**src/rtl/hazard_pkg.sv**
```systemverilog
// Shared types and helpers for the MIPS pipeline hazard controller.
package hazard_pkg;

  localparam int REG_W = 5;

  // Memory-access sequencer states.
  typedef enum logic [1:0] {
    ST_RUN  = 2'd0,
    ST_WAIT = 2'd1,
    ST_ERR  = 2'd2
  } state_e;

  // Forwarding mux select codes for the Execute-stage ALU operands.
  typedef enum logic [1:0] {
    FWD_RF = 2'b00,
    FWD_W  = 2'b01,
    FWD_M  = 2'b10
  } fwd_e;

  // True when a producer register matches a consumer register. $0 is hard-wired
  // to zero, so it never creates a dependency.
  function automatic logic reg_hit(input logic [REG_W-1:0] prod,
                                   input logic [REG_W-1:0] cons);
    return (prod != '0) && (prod == cons);
  endfunction

endpackage

```
**src/rtl/hazard_fwd_unit.sv**
```systemverilog
// Pure-combinational forwarding comparators for the Decode compare operands
// and the Execute ALU operands.
module hazard_fwd_unit
  import hazard_pkg::*;
(
  input  logic [REG_W-1:0] rs_d_i,
  input  logic [REG_W-1:0] rt_d_i,
  input  logic [REG_W-1:0] rs_e_i,
  input  logic [REG_W-1:0] rt_e_i,
  input  logic [REG_W-1:0] write_reg_m_i,
  input  logic [REG_W-1:0] write_reg_w_i,
  input  logic             reg_write_m_i,
  input  logic             reg_write_w_i,
  output logic             fwd_a_d_o,
  output logic             fwd_b_d_o,
  output logic [1:0]       fwd_a_e_o,
  output logic [1:0]       fwd_b_e_o
);

  // Memory-stage result is younger than Writeback, so it takes priority.
  function automatic fwd_e fwd_sel(input logic [REG_W-1:0] src);
    if (reg_write_m_i && reg_hit(write_reg_m_i, src)) return FWD_M;
    if (reg_write_w_i && reg_hit(write_reg_w_i, src)) return FWD_W;
    return FWD_RF;
  endfunction

  // Operand selects for both stages, recomputed every cycle from stage fields.
  // NOTE: every always_comb output gets a value on every path, otherwise
  // synthesis infers a latch to hold the old value.
  always_comb begin
    fwd_a_e_o = fwd_sel(rs_e_i);
    fwd_b_e_o = fwd_sel(rt_e_i);
    fwd_a_d_o = reg_write_m_i && reg_hit(write_reg_m_i, rs_d_i);
    fwd_b_d_o = reg_write_m_i && reg_hit(write_reg_m_i, rt_d_i);
  end

endmodule

```
**src/rtl/hazard_ctrl.sv**
```systemverilog
// Hazard/stall controller for the 5-stage MIPS pipeline: load-use and branch
// stalls, multi-cycle data-memory sequencing with timeout, forwarding selects
// and a saturating stall-cycle counter.
module hazard_ctrl
  import hazard_pkg::*;
#(
  parameter int MAX_WAIT = 16,
  parameter int PERF_W   = 16
) (
  input  logic              clk,
  input  logic              reset,
  input  logic [REG_W-1:0]  RsD,
  input  logic [REG_W-1:0]  RtD,
  input  logic [REG_W-1:0]  RsE,
  input  logic [REG_W-1:0]  RtE,
  input  logic [REG_W-1:0]  WriteRegE,
  input  logic [REG_W-1:0]  WriteRegM,
  input  logic [REG_W-1:0]  WriteRegW,
  input  logic              RegWriteE,
  input  logic              RegWriteM,
  input  logic              RegWriteW,
  input  logic              MemtoRegE,
  input  logic              MemtoRegM,
  input  logic              BranchD,
  input  logic              MemReqM,
  input  logic              MemReadyM,
  output logic              StallF,
  output logic              StallD,
  output logic              FlushE,
  output logic              StallE,
  output logic              StallM,
  output logic              FlushW,
  output logic              ForwardAD,
  output logic              ForwardBD,
  output logic [1:0]        ForwardAE,
  output logic [1:0]        ForwardBE,
  output logic              MemTimeout,
  output logic [PERF_W-1:0] StallCycles
);

  localparam int WAIT_W = (MAX_WAIT > 1) ? $clog2(MAX_WAIT) : 1;
  localparam logic [WAIT_W-1:0] WAIT_LAST = WAIT_W'(MAX_WAIT - 1);

  state_e            state_q;
  logic [WAIT_W-1:0] wait_cnt_q;
  logic [PERF_W-1:0] stall_cnt_q, stall_cnt_d;

  logic lwstall, brstall, memstall, err;
  logic stall_fd, stall_em, flush_e, flush_w;

  hazard_fwd_unit u_fwd (
    .rs_d_i        (RsD),
    .rt_d_i        (RtD),
    .rs_e_i        (RsE),
    .rt_e_i        (RtE),
    .write_reg_m_i (WriteRegM),
    .write_reg_w_i (WriteRegW),
    .reg_write_m_i (RegWriteM),
    .reg_write_w_i (RegWriteW),
    .fwd_a_d_o     (ForwardAD),
    .fwd_b_d_o     (ForwardBD),
    .fwd_a_e_o     (ForwardAE),
    .fwd_b_e_o     (ForwardBE)
  );

  // Hazard detection and stall/flush combination; reset forces all controls
  // low so the pipeline registers clear instead of holding.
  always_comb begin
    lwstall  = MemtoRegE && (reg_hit(RtE, RsD) || reg_hit(RtE, RtD));
    brstall  = BranchD &&
               ((RegWriteE && (reg_hit(WriteRegE, RsD) || reg_hit(WriteRegE, RtD))) ||
                (MemtoRegM && (reg_hit(WriteRegM, RsD) || reg_hit(WriteRegM, RtD))));
    memstall = MemReqM && !MemReadyM;
    err      = (state_q == ST_ERR);

    stall_fd = !reset && (lwstall || brstall || memstall || err);
    stall_em = !reset && (memstall || err);
    // A held Execute stage must keep its instruction, so never bubble it.
    flush_e  = !reset && (lwstall || brstall) && !memstall && !err;
    // While M is held, W must not re-commit the same instruction every cycle.
    flush_w  = stall_em;
  end

  assign StallF     = stall_fd;
  assign StallD     = stall_fd;
  assign StallE     = stall_em;
  assign StallM     = stall_em;
  assign FlushE     = flush_e;
  assign FlushW     = flush_w;
  assign MemTimeout = err;

  // Memory-access sequencer: counts not-ready cycles and latches a timeout.
  // NOTE: state registers use non-blocking assignments so every flop samples
  // values from before the clock edge, independent of statement order.
  always_ff @(posedge clk) begin
    if (reset) begin
      state_q    <= ST_RUN;
      wait_cnt_q <= '0;
    end else begin
      unique case (state_q)
        ST_RUN: begin
          wait_cnt_q <= '0;
          if (memstall) state_q <= ST_WAIT;
        end
        ST_WAIT: begin
          if (MemReadyM) begin
            state_q    <= ST_RUN;
            wait_cnt_q <= '0;
          end else if (wait_cnt_q == WAIT_LAST) begin
            state_q    <= ST_ERR;
            wait_cnt_q <= '0;
          end else begin
            wait_cnt_q <= wait_cnt_q + WAIT_W'(1);
          end
        end
        ST_ERR: begin
          wait_cnt_q <= '0;
        end
        default: begin
          state_q    <= ST_RUN;
          wait_cnt_q <= '0;
        end
      endcase
    end
  end

  // Next value of the stall-cycle counter, sticking at all-ones.
  always_comb begin
    stall_cnt_d = stall_cnt_q;
    if (stall_fd && (stall_cnt_q != '1)) stall_cnt_d = stall_cnt_q + PERF_W'(1);
  end

  // Stall-cycle counter register.
  always_ff @(posedge clk) begin
    if (reset) stall_cnt_q <= '0;
    else       stall_cnt_q <= stall_cnt_d;
  end

  assign StallCycles = stall_cnt_q;

endmodule

```
**config.mk**
```make
export PLATFORM = ihp-sg13g2
export DESIGN_NAME = hazard_ctrl
export DESIGN_NICKNAME = d
export VERILOG_FILES = /design/src/rtl/hazard_pkg.sv /design/src/rtl/hazard_fwd_unit.sv /design/src/rtl/hazard_ctrl.sv
export SDC_FILE = /design/constraint.sdc
export NUM_CORES = 1
export LEC_CHECK = 0
export ABC_CLOCK_PERIOD_IN_PS = 1250
export BUFFER_PORTS_ARGS = -buffer_cell sg13g2_buf_2
export CORE_ASPECT_RATIO = 1.2
export CORE_UTILIZATION = 31
export CTS_CLUSTER_SIZE = 5
export DETAILED_ROUTE_END_ITERATION = 7
export MAX_ROUTING_LAYER = Metal4
export PLACE_DENSITY = 0.63
export SLEW_MARGIN = 0
export SYNTH_ARGS = -nofsm -noshare
export SYNTH_HDL_FRONTEND = slang
export SYNTH_SLANG_ARGS = --single-unit
```
**constraint.sdc**
```tcl
create_clock -name clk -period 1.25 [get_ports clk]
set_input_delay 0.1875 -clock clk [delete_from_list [all_inputs] [get_ports clk]]
set_output_delay 0.1875 -clock clk [all_outputs]
set_load 0.01 [all_outputs]
```
==> out/results.ini, run 1 <==
[worst_setup_path]
reg2reg_slack_ns=0.02
worstPathCellList=buf_16, xor2_1, nor3_2, nand3_1, a221oi_1, nor4_2, buf_8, buf_8, nor2_2, buf_2
crit_path_end_kind=output pin
critPathLaunchType=primary input
arrival_ns=1.18
timing_worst_setup_path_type=primary input to output pin
worst_path_max_delay_cell=a221oi_1
cpPeakStageDelay_ns=0.23
worstPathMaxFanout=3
cp_common_cell=buf_8
cp_top_family=simple AND/OR/NAND/NOR gates
cp.required_ns=1.06
path_buf_inv=4

[floorplanning]
core_sq_um=10780
pin_count=74
die_h_microns=149.8
start_util_pct=31.62
n_tap_cell=0
die_area_sq_um=19590
dieWidth_microns=130.7
rows=30

[placement]
dp_hpwl_mm=7.029
port_buffers=73
gp_congestion=0.7568
place_ws_ns=-0.2783
placed_area_sq_um=4668

[synthesis]
netlist_area_sq_um=3407
synth_comb_area_leader=simple AND/OR/NAND/NOR gates
ys_ff_latch=22
synth_compound_area_share_pct=5.751
synthSimpleGateAreaFrac_pct=30.19
synthCells=233
synth_xor_area_share_pct=22.58
ys_seq_area_share_pct=31.63
synthMuxAreaShare_pct=4.792
yosys_warnings=1
yosys.cell_types.count=29
synth_area_per_cell_sq_um=14.62

[clock_network]
h-tree-depth=2
cts_root_buf=buf_4
postCtsHoldBufs=0
clockBufferDepth=2
insertion_delay_ns=0.19
cts_inserted_buffers=5
cts_sinks=22
cts_tree=done
clkTransAtPathRegs_ns=0.04

[outcome]
violations=negative setup slack
status=finished, violations left

[timing]
max-slew-margin-rel_pct=91.70
slew_violations=0
skew_ns=0.003467
fin_crit_sh_pct=109.7
fmax_mhz=729.4
worstMarginPinSlew_ns=0.2082
timing.final.ws_setup_ns=-0.1210
fin_crit_ns=1.371
finalHoldViolations=0
tns_ns=-0.9913
drv_fanout=0
grt_setup_unrepaired=true
setup_viol=18

[finish]
diodes=0
finalNetCount=444
fin_area_sq_um=5158
drive_above_1_share_pct=30.08
area_growth_pct=51.38

[global_route]
grt_max_degree=9
grt.overflow.total=0
grt_usage_pct=8.653
grt_pass1_wl_mm=13.58
grt_pass1_vias=2158
grt_antenna_before_repair=0

[min_path]
hp-class=primary input to flip-flop

[route]
drcViolationCount=0
postRouteAntennaNets=0
drt_pass1_iterations=4
drt_iter0_markers=131
wl_per_cell_microns=21.64
vias=1978
viasPerCell=4.957
routed_wirelength_mm=8.635

[run]
maxCapViolations=0

[power]
power_leakage_nw=375.9
vdd_ir_drop_max_mv=2.359
cellPowerDensity_nw_per_um2=318.7

[where the power goes]
| group | internal (mW) | total, mW | switching, mW |
|---|---|---|---|
| logic | 0.199 | 0.373 | 0.173 |
| registers | 0.960 | 0.962 | 0.00214 |
| clock network | 0.152 | 0.309 | 0.157 |
| total | 1.31 | 1.64 | 0.332 |
[metal layers]
layer | routed length, microns | up-vias | GRT usage (%) | part of all wire (%)
Metal3 | 3621 | 12 | 8.945 | 42
Metal1 | - | 1117 | - | -
Metal5 | 0 | - | - | 0
Metal2 | 4916 | 849 | 16.90 | 57
Metal4 | 97 | 0 | 0 | 1.1
[placed cells by master, fill, tap and decap left out, types with 3 or more instances in the layout]
cell	synthesis	layout
buf_2	0	69
buf_1	6	62
xor2_1	33	33
dfrbpq_1	22	22
tiehi	1	22
nor2_1	24	21
xnor2_1	20	20
inv_1	14	16
nand3_1	15	15
nor3_2	6	12
buf_8	1	10
nor4_2	2	9
nor2b_1	9	9
a21oi_1	12	9
mux2_1	9	9
o21ai_1	8	8
nand2_1	9	8
buf_4	1	8
nor3_1	11	5
or4_1	4	4
and2_1	4	4
a21oi_2	0	3
nor2_2	0	3
and4_1	3	3
or3_1	3	3
[what timing repair did]
item / in CTS / in global routing
pin swaps: 15 / 16
gates resized for setup: 21 / 14
setup buffers: 13 / 2
setup endpoints to repair: 16 / 24
[path summary, 6_finish.rpt]
| kind | endpoint | depth (start not counted) | startpoint |
|---|---|---|---|
| worst max-delay path | StallD | 10 | WriteRegE[3] |
| worst min-delay path | state_q[1] | 2 | reset |
| worst max register to register | StallCycles[4] | 7 | StallCycles[3] |
| worst min register to register | wait_cnt_q[0] | 1 | wait_cnt_q[0] |
[sequential cells by signal, indices dropped and copies added (netlist names)]
signal       count
StallCycles     16
wait_cnt_q       4
state_q          2
[Yosys cell counts]
master,count,area [sq um]
nor3_2,6,97.98
nor2_1,24,174.2
o21ai_1,8,72.58
and3_2,2,25.40
and2_1,4,36.29
dfrbpq_1,22,1078
buf_1,6,43.55
nand2b_1,2,18.14
xnor2_1,20,290.3
mux2_1,9,163.3
nor4_1,8,87.09
nand3b_1,1,12.70
a21oi_1,12,108.9
xor2_1,33,479.0
inv_1,14,76.20
or3_1,3,38.10
nand4_1,1,10.89
and4_1,3,43.55
nor2b_1,9,81.65
nand2_1,9,65.32
nor4_2,2,43.55
buf_4,1,14.52
inv_2,1,7.258
a221oi_1,1,14.52
buf_8,1,23.59
nand3_1,15,136.1
or4_1,4,58.06
nor3_1,11,99.79
tiehi,1,7.258
[worst register-to-register path, stage by stage, from the launching register on]
cell      delay [ns]
dfrbpq_1        0.19
and4_1          0.19
and4_1          0.19
and2_1          0.10
nand2_1         0.10
inv_2           0.14
nor3_2          0.07
mux2_1          0.14
[logic make-up (layout without fill, tap and decap cells)]
logic type | after synthesis | count (layout)
other cells | 1 | 22
mux | 9 | 9
xor+xnor | 53 | 53
buf+inv | 23 | 168
simple gates | 104 | 104
flops | 22 | 22
compound gates | 21 | 21
[area by class of cell]
class                   instances  area, sq um
repair buffers                146         1446
tie cells                      22        159.7
multi-input cells             187         2308
fillers                       673         5619
flip-flops and latches         22         1078
clock inverters                 2        10.89
inverters                      15        83.46
clock buffers                   5        72.58
[through the flow]
step,std cells,util [%],hold slack [ns],power [mW]
6_report,399,47.86,0.1946,1.644
5_1_grt,399,47.86,0.2022,1.719
4_1_cts,404,47.10,0.1961,1.638
3_5_place_dp,384,43.32,0.2931,1.288
3_3_place_gp,384,43.32,0.2899,1.281
2_1_floorplan,254,-,0.2682,1.130
Note: power is estimated with default switching activity, not from simulation.
==> run 2, diff against run 1 <==
CORE_UTILIZATION = 47   (was 31)
PLACE_DENSITY = 0.86   (was 0.63)
==> run 2 against run 1 <==
Compared with the run above:
- the run still ends with negative setup slack unresolved
- worst hold slack improved by 0.050 ns
- sequential cell count unchanged
- final area increased by 0.14%
- highest routed layer unchanged
==> out/results.ini, run 2 (same netlist as run 1, synthesis figures left out) <==
[route]
vias=2191
drt_pass1_iterations=4
drt_iter0_markers=174
wl_per_cell_microns=26.50
wl_metal4_microns=709
routed_wirelength_mm=10.31
drcViolationCount=0
postRouteAntennaNets=0
viasPerCell=5.632
metal3_length_mm=3.932
drt-metal2-wl_mm=5.667

[global_route]
grt_pass1_vias=2196
grt.overflow.total=0
grt_max_degree=9
grt_antenna_before_repair=0
grt_pass1_wl_mm=14.96
grt_usage_pct=13.02

[power]
pwr-share-clk_pct=18.7
comb_power_share_pct=23.9
switching_share_pct=21.20
internal_power_mw=1.322
p_seq_share_pct=57.3
cellPowerDensity_nw_per_um2=324.7
power_leakage_nw=154.7
vdd_ir_drop_max_mv=2.144
p_sw_mw=0.3556

[timing]
drv_fanout=0
fin_crit_ns=1.376
hold_ws_ns=0.2449
max-slew-margin-rel_pct=92.20
finalHoldViolations=0
worstMarginPinSlew_ns=0.1955
tns_ns=-1.601
skew_ns=0.003547
fin_crit_sh_pct=110.1
grt_setup_unrepaired=true
setup_viol=19
fmax_mhz=726.5
slew_violations=0
timing.final.ws_setup_ns=-0.1264

[worst_setup_path]
critPathLaunchType=primary input
reg2reg_slack_ns=0
cp.required_ns=1.32
worstPathMaxFanout=6
rr_startpoint=StallCycles[12]
r2r_end=StallCycles[4]
timing_worst_setup_path_type=primary input to flip-flop
crit_path_end_kind=flip-flop
rr_worst_depth=7
arrival_ns=1.44

[min_path]
hp-class=primary input to flip-flop
hold_path_depth=3
hold_start=reset
min_to=StallCycles[6]

[floorplanning]
pin_count=74
n_tap_cell=0
core_sq_um=7011
start_util_pct=48.60
die_area_sq_um=14460
dieWidth_microns=112.7
die_h_microns=128.3
rows=24

[finish]
largest_register_ffs=16
layoutNonFillerInstCount=389
layout_commonest_cell=buf_2
finalNetCount=434
diodes=0
fin_area_sq_um=5166
final_cell_mix=buf_2 (71), buf_1 (47), xor2_1 (33)
area_growth_pct=51.60
final_util_pct=73.68
drive_above_1_share_pct=31.88

[clock_network]
insertion_delay_ns=0.19
clkTransAtPathRegs_ns=0.05
clockBufferDepth=2
cts_root_buf=buf_4
h-tree-depth=2
cts_inserted_buffers=5
cts_tree=done
cts_sinks=22

[placement]
port_buffers=73
dp_hpwl_mm=7.146
gp_congestion=0.7799
placed_area_sq_um=4545
dp_cells=370

[outcome]
status=finished, violations left
violations=negative setup slack

[run]
maxCapViolations=0

[run 2: cell count changes in the layout (fill, tap and decap cells not counted), sizes merged]
| cell | previous run | this run |
|---|---|---|
| buf | 151 | 141 |
[run 2: worst max path at each step]
stage / endpoint / cells past startpoint / start / slack, ns
finish: StallCycles[13] / 12 / RsD[0] / -0.13
global route: StallD / 10 / WriteRegE[0] / -0.19
CTS: StallD / 10 / WriteRegE[1] / -0.06
detailed placement: StallCycles[7] / 8 / RtD[0] / -0.31
global placement: StallCycles[12] / 9 / RsD[1] / -0.25
floorplan: StallF / 7 / RtE[3] / -0.04
[run 2: cell type report]
type / instances / area [sq um]
Tie cell: 22 / 159.7
Timing Repair Buffer: 136 / 1461
Clock buffer: 5 / 72.58
Multi-Input combinational cell: 187 / 2301
Fill cell: 314 / 1845
Sequential cell: 22 / 1078
Inverter: 15 / 83.46
Clock inverter: 2 / 10.89
[run 2: worst max-delay path, stage by stage]
cell	delay, ns
buf_8	0.06
xor2_1	0.11
nor3_2	0.11
nand3_1	0.13
a221oi_1	0.18
buf_2	0.12
nor4_2	0.04
buf_2	0.12
buf_8	0.10
buf_16	0.07
nand3b_1	0.11
a21oi_1	0.09
[run 2: routing by layer]
layer / share of wire, % / global-route usage (%) / vias to the layer above
Metal1: - / - / 1102
Metal3: 38 / 12.72 / 100
Metal5: 0 / - / -
Metal2: 55 / 25.67 / 989
Metal4: 6.9 / 0.7739 / 0
[run 2: metrics by stage]
step | power [mW] | setup WS [ns]
5_1_grt | 1.738 | -0.1946
6_report | 1.677 | -0.1264
4_1_cts | 1.624 | -0.05912
3_3_place_gp | 1.266 | -0.2529
3_5_place_dp | 1.275 | -0.3139
2_1_floorplan | 1.130 | -0.04183
[run 2: what timing repair did]
action | in CTS | in global routing
pin swaps | 16 | 26
gates resized for setup | 23 | 27
setup buffers | 12 | 5
setup endpoints to repair | 18 | 24
hold buffers | 0 | 0
[run 2: power groups by stage]
stage	Clock (mW)	Combinational, mW	Sequential, mW
CTS	0.317	0.345	0.962
global placement	0	0.292	0.974
finish	0.314	0.402	0.962
global route	0.349	0.429	0.961
floorplan	0	0.151	0.979
detailed placement	0	0.301	0.974
==> run 3, diff against run 2 <==
ABC_CLOCK_PERIOD_IN_PS = 1700   (was 1250)
CORE_UTILIZATION = 56   (was 47)
PLACE_DENSITY = 0.95   (was 0.86)
clock period = 1.7 ns   (was 1.25 ns; I/O delays follow)
==> run 3 against run 2 <==
Compared with the run above:
- the flow now finishes without violations
- sequential cell count unchanged
- total power shrank 32%
- clock power shrank 28%
- final area shrank 17%
- sequential share of layout area up 4.3 points
- clock skew down 0.0010 ns
- via count is 16% lower
- wire length fell by 23%
- first-iteration DRC count down 45%
- final cell count shrank 14%
- utilization shrank 0.55 points
- critical path type is now primary input to output pin
- critical endpoint is now StallF
- largest cell class unchanged
- highest routed layer unchanged
==> out/results.ini, run 3 (same netlist as run 1, synthesis figures left out) <==
[timing]
finalHoldViolations=0
skew_ns=0.002527
drv_fanout=0
fin_crit_sh_pct=91.80
max-slew-margin-rel_pct=87.15
hold_ws_ns=0.2509
grt_setup_unrepaired=false
tns_ns=0
fin_crit_ns=1.561
fmax_mhz=640.8
worstMarginPinSlew_ns=0.3223
slew_violations=0
setup_viol=0

[clock_network]
clkTransAtPathRegs_ns=0.04
clockBufferDepth=2
cts_root_buf=buf_4
h-tree-depth=2
cts_tree=done
insertion_delay_ns=0.19
cts_inserted_buffers=5
ctsResizeCount=0
cts_setup_buffers=0
postCtsHoldBufs=0
cts_sinks=22

[finish]
multi_input_area_sq_um=2157
fill_cells=275
layoutNonFillerInstCount=335
area_growth_pct=25.93
layout_commonest_cell=buf_2
final_cell_mix=buf_2 (74), xor2_1 (33), nor2_1 (24)
finalNetCount=380
register_area_sq_um=1078
largest_register_ffs=16
drive_above_1_share_pct=26.87
fin_area_sq_um=4291
diodes=0

[floorplanning]
core_sq_um=5868
die_h_microns=120.5
start_util_pct=58.07
die_area_sq_um=12790
pin_count=74
n_tap_cell=0
dieWidth_microns=106.2
rows=22

[route]
vias=1850
wl_metal4_microns=286
drcViolationCount=0
wl_per_cell_microns=23.63
viasPerCell=5.522
routed_wirelength_mm=7.916
postRouteAntennaNets=0
drt-metal2-wl_mm=4.210
metal3_length_mm=3.420
drt_pass1_iterations=4
drt_iter0_markers=96
highest_layer=Metal4

[worst_setup_path]
worstPathCellList=buf_2, xor2_1, nor3_1, nand3_1, a221oi_1, nor4_2, nor2_1, buf_2
cp_common_cell=buf_2
cpPeakStageDelay_ns=0.26
path_buf_inv=2
critPathLaunchType=primary input
arrival_ns=1.31
crit_path_end_kind=output pin
cp.required_ns=1.44
timing_worst_setup_path_type=primary input to output pin
cp_top_family=simple AND/OR/NAND/NOR gates
worstPathMaxFanout=8
worst_path_max_delay_cell=a221oi_1

[placement]
port_buffers=73
placed_area_sq_um=4208
gp_congestion=0.7616
dp_cells=328
dp_hpwl_mm=6.696

[run]
maxCapViolations=0

[min_path]
hp-class=primary input to flip-flop

[global_route]
grt_usage_pct=12.23
grt.overflow.total=0
grt_antenna_before_repair=0
grt_pass1_wl_mm=12.19
grt_max_degree=9
grt_pass1_vias=1903

[power]
power_mw=1.136
vdd_ir_drop_max_mv=2.701
power_leakage_nw=122.6
cellPowerDensity_nw_per_um2=264.7

[outcome]
status=complete, no violations

## run 3: changes by cell type in the layout (fill, tap and decap cells not counted), sizes merged
| cell | before | now |
|---|---|---|
| buf | 141 | 87 |
## run 3: path summary, 6_finish.rpt
kind / endpoint / depth (start not counted) / slack (ns) / start
min reg2reg: wait_cnt_q[0] / 1 / 0.32 / wait_cnt_q[0]
min: StallCycles[15] / 2 / 0.25 / reset
max reg2reg: StallCycles[5] / 7 / 0.30 / StallCycles[1]
max: StallF / 8 / 0.14 / RsD[3]
## run 3: final cells by class
| type | instances | area share, % |
|---|---|---|
| inverter | 15 | 1.945 |
| multi-input combinational | 187 | 50.27 |
| timing repair buffer | 82 | 17.00 |
| tie | 22 | 3.721 |
| clock buffer | 5 | 1.691 |
| sequential | 22 | 25.12 |
| clock inverter | 2 | 0.2537 |
## run 3: through the flow
step	worst slack (ns)	util [%]
2_1_floorplan	0.2593	-
3_3_place_gp	0.1114	71.71
3_5_place_dp	0.03257	71.71
4_1_cts	0.1033	73.13
5_1_grt	0.002452	73.13
6_report	0.1394	73.13
## run 3: per-layer routing
metal,GRT usage [%],vias to the layer above
Metal1,-,992
Metal2,22.70,802
Metal3,13.52,56
Metal4,0.07616,0
Metal5,-,-
## run 3: power by group
group          switching (mW)  internal (mW)  total [mW]
logic                   0.105         0.0946       0.199
clock network           0.113          0.112       0.225
registers             0.00596          0.706       0.712
total                   0.223          0.912        1.14
